$ cat src/rtl/led_matrix_scan_pkg.sv
// Shared definitions for the LED matrix scanner and the frame-memory writer:
// scan FSM states and pixel-word field helpers.
package led_matrix_scan_pkg;

    // A pixel word holds two colour fields: red in the low half, green above it.
    localparam int unsigned PX_FIELDS = 2;

    typedef enum logic [1:0] {
        IDLE,
        LOAD,
        SHOW
    } scan_state_t;

    // Red brightness level of a pixel word.
    function automatic int unsigned px_red(input int unsigned word, input int unsigned lvl_bits);
        return word & ((32'd1 << lvl_bits) - 32'd1);
    endfunction

    // Green brightness level of a pixel word.
    function automatic int unsigned px_green(input int unsigned word, input int unsigned lvl_bits);
        return (word >> lvl_bits) & ((32'd1 << lvl_bits) - 32'd1);
    endfunction

endpackage

$ cat src/rtl/led_row_buffer.sv
// Shadow store for one matrix row plus per-column brightness comparators.
// The compare path forwards a same-cycle write so the row can be shown on the
// cycle its last pixel arrives.
module led_row_buffer
    import led_matrix_scan_pkg::*;
#(
    parameter int COLS     = 8,
    parameter int LVL_BITS = 2,
    localparam int SW      = (COLS > 1) ? $clog2(COLS) : 1,
    localparam int WW      = PX_FIELDS * LVL_BITS
) (
    input  logic                clk,
    input  logic                rst,
    input  logic                wr_en,
    input  logic [SW-1:0]       wr_slot,
    input  logic [WW-1:0]       wr_word,
    input  logic [LVL_BITS-1:0] sub_idx,
    output logic [COLS-1:0]     r_cmp,
    output logic [COLS-1:0]     g_cmp
);

    logic [WW-1:0] slot [COLS];
    logic [WW-1:0] word;

    // Shadow slots: cleared by reset, written one pixel at a time during row load.
    always_ff @(posedge clk or posedge rst) begin
        if (rst) begin
            for (int unsigned c = 0; c < COLS; c++) slot[c] <= '0;
        end else if (wr_en) begin
            slot[wr_slot] <= wr_word;
        end
    end

    // Column lit when its level exceeds the current subframe index.
    always_comb begin
        word  = '0;
        r_cmp = '0;
        g_cmp = '0;
        for (int unsigned c = 0; c < COLS; c++) begin
            word     = (wr_en && (wr_slot == SW'(c))) ? wr_word : slot[c];
            r_cmp[c] = px_red(32'(word), LVL_BITS) > 32'(sub_idx);
            g_cmp[c] = px_green(32'(word), LVL_BITS) > 32'(sub_idx);
        end
    end

endmodule

$ cat src/rtl/led_matrix_scan.sv
// Row-multiplexed bicolour LED matrix driver with binary-weighted-free PWM:
// each row is loaded from frame memory into a shadow buffer, then shown for
// DWELL cycles; NSUB subframes per frame give 2^LVL_BITS brightness levels.
module led_matrix_scan
    import led_matrix_scan_pkg::*;
#(
    parameter int ROWS     = 8,
    parameter int COLS     = 8,
    parameter int LVL_BITS = 2,
    parameter int DWELL    = 1562,
    localparam int AW      = $clog2(ROWS * COLS),
    localparam int NSUB    = (1 << LVL_BITS) - 1
) (
    input  logic                  clk,
    input  logic                  nrst,
    input  logic                  enable,
    input  logic [2*LVL_BITS-1:0] data,
    output logic [AW-1:0]         address,
    output logic                  rd_en,
    output logic [ROWS-1:0]       row,
    output logic [COLS-1:0]       r_col,
    output logic [COLS-1:0]       g_col,
    output logic                  frame_done
);

    localparam int RW = (ROWS > 1) ? $clog2(ROWS) : 1;
    localparam int CW = $clog2(COLS + 1);
    localparam int DW = (DWELL > 1) ? $clog2(DWELL) : 1;
    localparam int SW = (COLS > 1) ? $clog2(COLS) : 1;

    scan_state_t         state;
    logic [RW-1:0]       row_idx;
    logic [CW-1:0]       col_idx;
    logic [LVL_BITS-1:0] sub_idx;
    logic [DW-1:0]       dwell_cnt;

    logic                buf_wr;
    logic [SW-1:0]       buf_slot;
    logic [COLS-1:0]     r_cmp;
    logic [COLS-1:0]     g_cmp;
    logic                last_row;
    logic                last_sub;
    logic [RW-1:0]       nxt_row;

    // Data returned for LOAD cycle k lands in slot k-1; the final slot arrives
    // on the LOAD->SHOW edge and reaches the columns through the buffer bypass.
    assign buf_wr   = (state == LOAD) && enable && (col_idx != '0);
    assign buf_slot = SW'(col_idx - CW'(1));
    assign last_row = (row_idx == RW'(ROWS - 1));
    assign last_sub = (sub_idx == LVL_BITS'(NSUB - 1));
    assign nxt_row  = last_row ? '0 : row_idx + RW'(1);

    led_row_buffer #(
        .COLS     (COLS),
        .LVL_BITS (LVL_BITS)
    ) u_row_buffer (
        .clk      (clk),
        .rst      (nrst),
        .wr_en    (buf_wr),
        .wr_slot  (buf_slot),
        .wr_word  (data),
        .sub_idx  (sub_idx),
        .r_cmp    (r_cmp),
        .g_cmp    (g_cmp)
    );

    // Scan FSM with registered read strobe, address, row and column drives.
    always_ff @(posedge clk or posedge nrst) begin
        if (nrst) begin
            state      <= IDLE;
            row_idx    <= '0;
            col_idx    <= '0;
            sub_idx    <= '0;
            dwell_cnt  <= '0;
            address    <= '0;
            rd_en      <= 1'b0;
            row        <= '1;
            r_col      <= '0;
            g_col      <= '0;
            frame_done <= 1'b0;
        end else begin
            frame_done <= 1'b0;
            case (state)
                IDLE: begin
                    if (enable) begin
                        state   <= LOAD;
                        col_idx <= '0;
                        rd_en   <= 1'b1;
                        address <= AW'(32'(row_idx) * 32'(COLS));
                    end
                end
                LOAD: begin
                    if (!enable) begin
                        state     <= IDLE;
                        col_idx   <= '0;
                        dwell_cnt <= '0;
                        rd_en     <= 1'b0;
                        address   <= '0;
                    end else if (col_idx == CW'(COLS)) begin
                        state     <= SHOW;
                        dwell_cnt <= '0;
                        row       <= ~(ROWS'(1) << row_idx);
                        r_col     <= r_cmp;
                        g_col     <= g_cmp;
                    end else begin
                        col_idx <= col_idx + CW'(1);
                        if (col_idx < CW'(COLS - 1)) begin
                            rd_en   <= 1'b1;
                            address <= AW'(32'(row_idx) * 32'(COLS) + 32'(col_idx) + 32'd1);
                        end else begin
                            rd_en   <= 1'b0;
                            address <= '0;
                        end
                    end
                end
                SHOW: begin
                    if (dwell_cnt == DW'(DWELL - 1)) begin
                        // A completed row always advances, even if enable just
                        // dropped, so a frame-end pulse is never lost.
                        row_idx <= nxt_row;
                        if (last_row) begin
                            sub_idx    <= last_sub ? '0 : sub_idx + LVL_BITS'(1);
                            frame_done <= last_sub;
                        end
                        row       <= '1;
                        r_col     <= '0;
                        g_col     <= '0;
                        dwell_cnt <= '0;
                        col_idx   <= '0;
                        if (enable) begin
                            state   <= LOAD;
                            rd_en   <= 1'b1;
                            address <= AW'(32'(nxt_row) * 32'(COLS));
                        end else begin
                            state   <= IDLE;
                            rd_en   <= 1'b0;
                            address <= '0;
                        end
                    end else if (!enable) begin
                        state     <= IDLE;
                        dwell_cnt <= '0;
                        col_idx   <= '0;
                        row       <= '1;
                        r_col     <= '0;
                        g_col     <= '0;
                    end else begin
                        dwell_cnt <= dwell_cnt + DW'(1);
                    end
                end
                default: state <= IDLE;
            endcase
        end
    end

endmodule

$ cat config.mk
export PLATFORM = ihp-sg13g2
export DESIGN_NAME = led_matrix_scan
export DESIGN_NICKNAME = d
export VERILOG_FILES = /design/src/rtl/led_matrix_scan_pkg.sv /design/src/rtl/led_row_buffer.sv /design/src/rtl/led_matrix_scan.sv
export SDC_FILE = /design/constraint.sdc
export NUM_CORES = 1
export LEC_CHECK = 0
export BUFFER_PORTS_ARGS = -buffer_cell sg13g2_buf_2
export CORE_ASPECT_RATIO = 1.75
export CORE_MARGIN = 22
export CORE_UTILIZATION = 50
export DETAILED_ROUTE_END_ITERATION = 8
export PLACE_DENSITY = 0.8
export SYNTH_ARGS = -nofsm -noshare
export SYNTH_HDL_FRONTEND = slang
export SYNTH_HIERARCHICAL = 1
export SYNTH_SLANG_ARGS = --single-unit
$ cat constraint.sdc
create_clock -name clk -period 1.9 [get_ports clk]
set_input_delay 0.095 -clock clk [delete_from_list [all_inputs] [get_ports clk]]
set_output_delay 0.095 -clock clk [all_outputs]
set_load 0.1 [all_outputs]
==> impl_metrics.tcl, run 1 <==
set metrics [dict create \
    row_count 44 \
    clkSinkCount 86 \
    grt-ovfl-total 0 \
    drt_iter0_markers 308 \
    crit_chain "nor3_2 > nand4_1 > a22oi_1 > buf_2 > buf_1 > buf_1 > o21ai_1" \
    fmax_mhz 603 \
    rsz0062_at_grt "no" \
    ys.flop_type "dfrbpq_1" \
    critPathBufInv 3 \
    antenna_found_initial 0 \
    cp_data_required_time_ns 2.07 \
    syn_inst 462 \
    grt_pass1_vias 3416 \
    cts-root-buf "buf_8" \
    die_y_um 213 \
    routedWlPerCell_um 28.1 \
    ios 39 \
    wirelength_mm 15.3 \
    yosysSeqAreaShare_pct 51.8 \
    relSlewSlack_pct 80.9 \
    insertion_delay_ns 0.30 \
    cp-start-kind "flip-flop" \
    fin_ws_ns 0.241 \
    critical_path_class "flip-flop to flip-flop" \
    critPathMaxStageDelay_ns 0.27 \
    post_synth.cell_area_avg_um2 17.6 \
    cts-buffers-inserted 17 \
    grt_pass1_wl_mm 23.6 \
    final_hold_viol_count 0 \
    violations "fanout limit" \
    cp_common_cell "buf_1" \
    drtAntennaViolNets 0 \
    n_antenna_cell 0 \
    grt_max_degree 17 \
    ys_ff_latch 86 \
    synth.cell_area_um2 8130 \
    crit_path_end_kind "flip-flop" \
    route.vias.total 3624 \
    start_util_pct 50.9 \
    drive_above_1_share_pct 12.0 \
    drv_fanout 1 \
    drt-pass1-iter-count 4 \
    powerDensity_nw_per_um2 536 \
    finalSetupViolCount 0 \
    worst_pin_slew_ns 0.478 \
    syn-num-nets 469 \
    path_delay_family "buffers and inverters" \
    fin_area_um2 9270 \
    holdWs_ns 0.0355 \
    cap_violations 0 \
    cts_setup_buffers 0 \
    fin_nets 542 \
    fillers 806 \
    slowest_stage "a22oi_1" \
    leakagePower_nw 480 \
    clock_path_buffers 2 \
    irDropWorstVdd_v 0.00803 \
    area_growth_syn_to_layout_pct 14.1 \
    vias_per_cell 6.67 \
    worstPathArrival_ns 1.83 \
    clock_skew_ns 0.00833 \
    cts_resized 0 \
    finalMaxSlewViolations 0 \
    synth_most_common_cell "dfrbpq_1" \
    hpwl_mm 11.7 \
    core-area_um2 16000 \
    clkTransAtPathRegs_ns 0.03 \
    nWellTaps 0 \
    die_w_um 140 \
    outcome "finished with violations" \
    place.gp.congestion 0.495 \
    cts_tree "built" \
    hp-class "input pin to flip-flop" \
    finalCritPeriodShare_pct 87.3 \
    ys_warn_count 4 \
    place_ws_ns 0.302 \
    cp_max_fo 8 \
    die_area_um2 29800 \
    synth_top_area_share_pct 51.8 \
    synth_top_area_cell "dfrbpq_1" \
    io_buffers 38 \
    cts_hold_repair.buffers 0 \
    instances_no_fill 543 \
    synth_area_leaders "dfrbpq_1, mux2_1, o21ai_1, nand3_1, nand2_1" \
    placed_area_um2 8470 \
    yosys-top-cells-count "dfrbpq_1, mux2_1, o21ai_1" \
    drcViolationCount 0 \
    place_inst 516 \
    track_usage_pct 7.22 \
    setup_tns_ns 0 \
    cts_htree_levels 4 \
    synth.distinct_cells 33 \
    period_needed_ns 1.66 \
]
[metal layers]
layer / vias up / part of all wire, % / global-route usage (%) / routed length (um)
Metal5: - / 0 / 0 / 0
Metal4: 0 / 5.9 / 0.266 / 902
Metal3: 118 / 34 / 8.22 / 5270
Metal2: 1698 / 60 / 22.2 / 9110
Metal1: 1808 / - / - / -
[layout make-up]
class                      instances  area [um^2]  area share (%)
clock buffer                      17          749            8.08
timing repair buffer              83          673            7.26
inverter                          35          203            2.19
sequential                        86         4210            45.4
clock inverter                    10         54.4           0.587
multi-input combinational        312         3380            36.5
[flip-flops by register name (all words and copies together), names as in the netlist]
register,cells
state,2
dwell_cnt,11
g_col,8
r_col,8
frame_done,1
col_idx,4
rd_en,1
sub_idx,2
u_row_buffer/slot,32
row_idx,3
address,6
row,8
[cell families (layout without fill, tap and decap cells)]
group	after synthesis	in the layout	synth area share [%]
AOI/OAI and AO/OA	91	91	11.0
and+or+nand+nor	162	162	17.7
xor gates and xnor gates	5	5	0.893
muxes	54	54	12.1
buffers and inverters	64	145	6.56
DFF	86	86	51.8
[report_power, final]
| group | internal, mW | switching (mW) | total (mW) |
|---|---|---|---|
| sequential | 2.65 | 0.0568 | 2.71 |
| clock | 1.27 | 0.569 | 1.84 |
| combinational | 0.200 | 0.223 | 0.423 |
[metrics by stage]
stage	util, %	power [mW]
6_report	58.1	4.97
5_1_grt	58.1	5.11
4_1_cts	58.1	4.99
3_5_place_dp	53.0	3.15
3_3_place_gp	53.0	3.13
2_1_floorplan	-	3.04
[cells in the final DEF (no fill, tap or decap), types with 6 or more instances in the layout]
cell type  synthesis  final
a21o_1            12     12
a21oi_1           28     28
buf_1             14     44
buf_16             1     16
buf_2              7     39
dfrbpq_1          86     86
inv_1             34     44
mux2_1            54     54
nand2_1           35     35
nand2b_1           6      6
nand3_1           30     30
nand4_1            8      8
nor2_1            33     33
nor2b_1           20     20
nor3_1             9      9
o21ai_1           45     45
[final timing paths]
kind                       slack (ns)                    from                           endpoint  cells after the start
setup / recovery                 0.24  col_idx[1]$_DFFE_PP0P_                 row[5]$_DFFE_PP1P_                      7
hold / removal                   0.04                 data[0]  u_row_buffer/slot[20]$_DFFE_PP0P_                      2
max in group asynchronous        1.24                    nrst               g_col[7]$_DFFE_PP0P_                      4
setup reg to reg                 0.24  col_idx[1]$_DFFE_PP0P_                 row[5]$_DFFE_PP1P_                      7
min in group asynchronous        0.11                    nrst  u_row_buffer/slot[19]$_DFFE_PP0P_                      2
hold reg to reg                  0.30    r_col[3]$_DFFE_PP0P_               r_col[3]$_DFFE_PP0P_                      2
[worst register-to-register path, stage delays in order (launching register included)]
cell	delay (ns)
dfrbpq_1	0.22
nor3_2	0.18
nand4_1	0.25
a22oi_1	0.27
buf_2	0.18
buf_1	0.17
buf_1	0.17
o21ai_1	0.09
Power figures use the tool's default switching activity.
==> run 2: changes to the inputs <==
--- a/config.mk
+++ b/config.mk
@@ -10,7 +10,7 @@
 export CORE_MARGIN = 22
 export CORE_UTILIZATION = 50
 export DETAILED_ROUTE_END_ITERATION = 8
-export PLACE_DENSITY = 0.8
+export PLACE_DENSITY = 0.83
 export SYNTH_ARGS = -nofsm -noshare
 export SYNTH_HDL_FRONTEND = slang
 export SYNTH_HIERARCHICAL = 1
==> constraint.sdc (replaced) <==
create_clock -name clk -period 1.5 [get_ports clk]
set_input_delay 0.075 -clock clk [delete_from_list [all_inputs] [get_ports clk]]
set_output_delay 0.075 -clock clk [all_outputs]
set_load 0.1 [all_outputs]
==> impl_metrics.tcl, run 2 (synthesis results as in run 1) <==
set metrics [dict create \
    die_w_um 140 \
    drcViolationCount 0 \
    leakagePower_nw 469 \
    drt-pass1-iter-count 4 \
    irDropWorstVdd_v 0.00458 \
    clock_path_buffers 2 \
    io_buffers 38 \
    cts-buffers-inserted 17 \
    ios 39 \
    die_area_um2 29800 \
    nWellTaps 0 \
    worst_pin_slew_ns 0.457 \
    hpwl_mm 11.7 \
    vias_per_cell 6.55 \
    route.vias.total 3675 \
    outcome "finished with violations" \
    place.gp.congestion 0.509 \
    p_switching_mw 1.06 \
    finalSetupViolCount 0 \
    clkTransAtPathRegs_ns 0.03 \
    insertion_delay_ns 0.30 \
    fin_ws_ns 0.0815 \
    finalCritPeriodShare_pct 94.6 \
    antenna_found_initial 0 \
    worstPathArrival_ns 1.57 \
    p_seq_share_pct 54.6 \
    grt_max_degree 17 \
    power.internal_mw 5.24 \
    wirelength_mm 15.2 \
    die_y_um 213 \
    relSlewSlack_pct 81.8 \
    area_growth_syn_to_layout_pct 16.6 \
    track_usage_pct 7.27 \
    cap_violations 0 \
    drive_above_1_share_pct 13.4 \
    fillers 798 \
    drt_iter0_markers 289 \
    p_sw_share_pct 16.8 \
    core-area_um2 16000 \
    violations "fanout limit" \
    grt_pass1_vias 3606 \
    clkSinkCount 86 \
    crit_path_end_kind "flip-flop" \
    top_regs "u_row_buffer/slot x32, dwell_cnt x11" \
    multiInputGateArea_um2 3390 \
    critical_path_class "flip-flop to flip-flop" \
    start_util_pct 50.9 \
    period_needed_ns 1.42 \
    clkPwrFrac_pct 36.8 \
    routedWlPerCell_um 27.2 \
    cp-start-kind "flip-flop" \
    row_count 44 \
    powerDensity_nw_per_um2 665 \
    fin_nets 560 \
    cts-root-buf "buf_8" \
    place_inst 527 \
    final_hold_viol_count 0 \
    largest_reg_flops 32 \
    grt-ovfl-total 0 \
    cp_data_required_time_ns 1.66 \
    cts_htree_levels 4 \
    top_register "u_row_buffer/slot" \
    final_cell_mix "dfrbpq_1, mux2_1, buf_1, o21ai_1, inv_1" \
    hp-class "input pin to async pin" \
    grt_pass1_wl_mm 24.0 \
    fmax_mhz 705 \
    clock_skew_ns 0.0141 \
    regArea_um2 4210 \
    drtAntennaViolNets 0 \
    drv_fanout 1 \
    holdWs_ns 0.169 \
    combPwrFrac_pct 8.7 \
    instances_no_fill 561 \
    layout_commonest_cell "dfrbpq_1" \
    n_antenna_cell 0 \
    cts_tree "built" \
    place_ws_ns 0.0978 \
    finalMaxSlewViolations 0 \
    cp_max_fo 8 \
]
==> run 2: changes by cell type in the layout (fill, tap and decap cells not counted), sizes merged <==
cell         delta
buf            +17
dlygate4sd3     +1
==> run 2: layer usage <==
metal	up-vias	track usage (%)	wire (um)
Metal1	1842	-	-
Metal2	1656	21.7	8670
Metal3	177	8.59	5250
Metal4	0	0.547	1320
Metal5	-	0	0
==> run 2: cell type report <==
class                           count  area share (%)
Timing Repair Buffer              101            9.04
Inverter                           35            2.15
Multi-Input combinational cell    312            35.8
Sequential cell                    86            44.5
Clock buffer                       17            7.91
Clock inverter                     10           0.575
==> run 2: path summary, 6_finish.rpt <==
check	startpoint	endpoint	slack, ns	cells past startpoint
setup / recovery	dwell_cnt[5]$_DFFE_PP0P_	g_col[3]$_DFFE_PP0P_	0.08	7
hold / removal	nrst	u_row_buffer/slot[0]$_DFFE_PP0P_	0.17	2
setup reg to reg	dwell_cnt[5]$_DFFE_PP0P_	g_col[3]$_DFFE_PP0P_	0.08	7
hold reg to reg	r_col[1]$_DFFE_PP0P_	r_col[1]$_DFFE_PP0P_	0.30	2
max in group asynchronous	nrst	g_col[5]$_DFFE_PP0P_	0.88	4
min in group clk	data[1]	u_row_buffer/slot[5]$_DFFE_PP0P_	0.18	3
==> run 2: through the flow <==
stage	power [mW]	util [%]	cell area [um^2]	setup TNS [ns]
global route	6.49	59.3	9470	-0.00769
detailed placement	3.99	53.8	8600	0
floorplan	3.85	-	8130	0
CTS	6.32	59.0	9420	0
global placement	3.96	53.8	8600	0
finish	6.30	59.3	9470	0
==> run 2: repair_timing <==
item / in CTS / in global routing
gates resized for setup: 0 / 2
setup buffers: 0 / 6
endpoints found under the setup margin: 0 / 11
hold buffers: 1 / 0
hold endpoints to repair: 1 / 0
==> run 2: critical path, stage by stage, from the launching register on <==
cell	delay (ns)
dfrbpq_2	0.21
or4_1	0.24
or4_1	0.25
a22oi_1	0.14
buf_4	0.16
buf_4	0.12
nand3_1	0.09
o21ai_1	0.07
==> run 2: power groups by stage <==
stage          logic (mW)  clock network, mW  registers [mW]
6_report            0.545               2.32            3.43
3_5_place_dp        0.528                  0            3.46
3_3_place_gp        0.512                  0            3.45
5_1_grt             0.595               2.45            3.45
2_1_floorplan       0.386                  0            3.46
4_1_cts             0.540               2.35            3.43
==> run 3: changes to the inputs <==
--- a/config.mk
+++ b/config.mk
@@ -11,6 +11,7 @@
 export CORE_UTILIZATION = 50
 export DETAILED_ROUTE_END_ITERATION = 8
 export PLACE_DENSITY = 0.83
+export RECOVER_POWER = 25
 export SYNTH_ARGS = -nofsm -noshare
 export SYNTH_HDL_FRONTEND = slang
 export SYNTH_HIERARCHICAL = 1
==> impl_metrics.tcl, run 3 (synthesis results as in run 1) <==
set metrics [dict create \
    cts_htree_levels 4 \
    p_seq_share_pct 54.5 \
    insertion_delay_ns 0.30 \
    worst_pin_slew_ns 0.457 \
    die_w_um 140 \
    clkPwrFrac_pct 36.8 \
    drcViolationCount 0 \
    grt_pass1_wl_mm 24.0 \
    layout_commonest_cell "dfrbpq_1" \
    place.gp.congestion 0.509 \
    die_area_um2 29800 \
    fillers 800 \
    finalSetupViolCount 0 \
    cap_violations 0 \
    ios 39 \
    row_count 44 \
    fin_nets 560 \
    drive_above_1_share_pct 12.8 \
    clock_skew_ns 0.0143 \
    drv_fanout 1 \
    area_growth_syn_to_layout_pct 16.4 \
    powerDensity_nw_per_um2 665 \
    cp_max_fo 8 \
    drt_iter0_markers 296 \
    start_util_pct 50.9 \
    outcome "finished with violations" \
    route.vias.total 3692 \
    largest_reg_flops 32 \
    drtAntennaViolNets 0 \
    die_y_um 213 \
    core-area_um2 16000 \
    finalMaxSlewViolations 0 \
    routedWlPerCell_um 27.1 \
    top_regs "u_row_buffer/slot x32, dwell_cnt x11" \
    place_inst 527 \
    instances_no_fill 561 \
    period_needed_ns 1.42 \
    critical_path_class "flip-flop to flip-flop" \
    finalCritPeriodShare_pct 94.4 \
    drt-pass1-iter-count 4 \
    clock_path_buffers 2 \
    multiInputGateArea_um2 3390 \
    grt_max_degree 17 \
    crit_chain "or4_1 > or4_1 > a22oi_1 > buf_4 > buf_4 > nand3_1 > o21ai_1" \
    antenna_found_initial 0 \
    p_switching_mw 1.06 \
    fmax_mhz 706 \
    irDropWorstVdd_v 0.00458 \
    power.internal_mw 5.23 \
    track_usage_pct 7.27 \
    leakagePower_nw 469 \
    clkSinkCount 86 \
    cts_tree "built" \
    critPathMaxStageDelay_ns 0.25 \
    finalPower_mw 6.30 \
    p_sw_share_pct 16.9 \
    cp_data_required_time_ns 1.66 \
    n_antenna_cell 0 \
    io_buffers 38 \
    regArea_um2 4210 \
    wirelength_mm 15.2 \
    cp-start-kind "flip-flop" \
    worstPathArrival_ns 1.57 \
    crit_path_end_kind "flip-flop" \
    clkTransAtPathRegs_ns 0.03 \
    cts-buffers-inserted 17 \
    nWellTaps 0 \
    ff2ff_path_depth 7 \
    final_cell_mix "dfrbpq_1, buf_1, mux2_1, o21ai_1, inv_1" \
    hp-class "input pin to async pin" \
    vias_per_cell 6.58 \
    slowest_stage "or4_1" \
    top_register "u_row_buffer/slot" \
    grt_pass1_vias 3606 \
    violations "fanout limit" \
    cts-root-buf "buf_8" \
    final_hold_viol_count 0 \
    hpwl_mm 11.7 \
    grt-ovfl-total 0 \
    combPwrFrac_pct 8.6 \
    relSlewSlack_pct 81.8 \
]
## run 3: layout make-up
class                   count  area share, %
clock inverters            10          0.575
flip-flops and latches     86           44.5
repair buffers            101           8.94
multi-input cells         312           35.9
inverters                  35           2.15
clock buffers              17           7.92
## run 3: path summary, 6_finish.rpt
check,start,endpoint,slack [ns]
setup / recovery,dwell_cnt[5]$_DFFE_PP0P_,g_col[3]$_DFFE_PP0P_,0.08
hold / removal,nrst,u_row_buffer/slot[0]$_DFFE_PP0P_,0.18
setup reg to reg,dwell_cnt[5]$_DFFE_PP0P_,g_col[3]$_DFFE_PP0P_,0.08
hold reg to reg,r_col[1]$_DFFE_PP0P_,r_col[1]$_DFFE_PP0P_,0.30
max in group asynchronous,nrst,g_col[5]$_DFFE_PP0P_,0.79
min in group clk,data[1],u_row_buffer/slot[5]$_DFFE_PP0P_,0.18
## run 3: critical path: cells and delay by family (launching register included)
kind	cells	cell delay, ns
and+or+nand+nor	3	0.58
DFF	1	0.21
AOI/OAI and AO/OA	2	0.21
buffers and inverters	2	0.28
## run 3: power by group through the flow
stage	clock (mW)	sequential [mW]	combinational, mW
floorplan	0	3.46	0.386
global placement	0	3.45	0.512
detailed placement	0	3.46	0.528
CTS	2.35	3.43	0.540
global route	2.45	3.45	0.594
finish	2.32	3.43	0.543
## run 3: through the flow
step	hold slack, ns	cell area [um^2]	worst slack [ns]	setup TNS [ns]	utilization [%]
after floorplan	0.275	8130	0.0589	0	-
after global placement	0.260	8600	0.110	0	53.8
after detailed placement	0.268	8600	0.0978	0	53.8
after CTS	0.153	9420	0.0805	0	59.0
after global routing	0.173	9460	-0.00769	-0.00769	59.3
final	0.179	9460	0.0839	0	59.3
## run 3: repair_timing
item / CTS / global route
hold endpoints to repair: 1 / 0
gates resized for setup: 0 / 2
setup buffers: 0 / 6
hold buffers: 1 / 0
setup endpoints to repair: 0 / 11
## run 3: layer usage
metal | up-vias | part of all wire (%) | routed length [um] | track usage (%)
Metal3 | 189 | 34 | 5240 | 8.59
Metal2 | 1659 | 56 | 8510 | 21.7
Metal1 | 1844 | - | - | -
Metal5 | - | 0 | 0 | 0
Metal4 | 0 | 9.5 | 1450 | 0.547
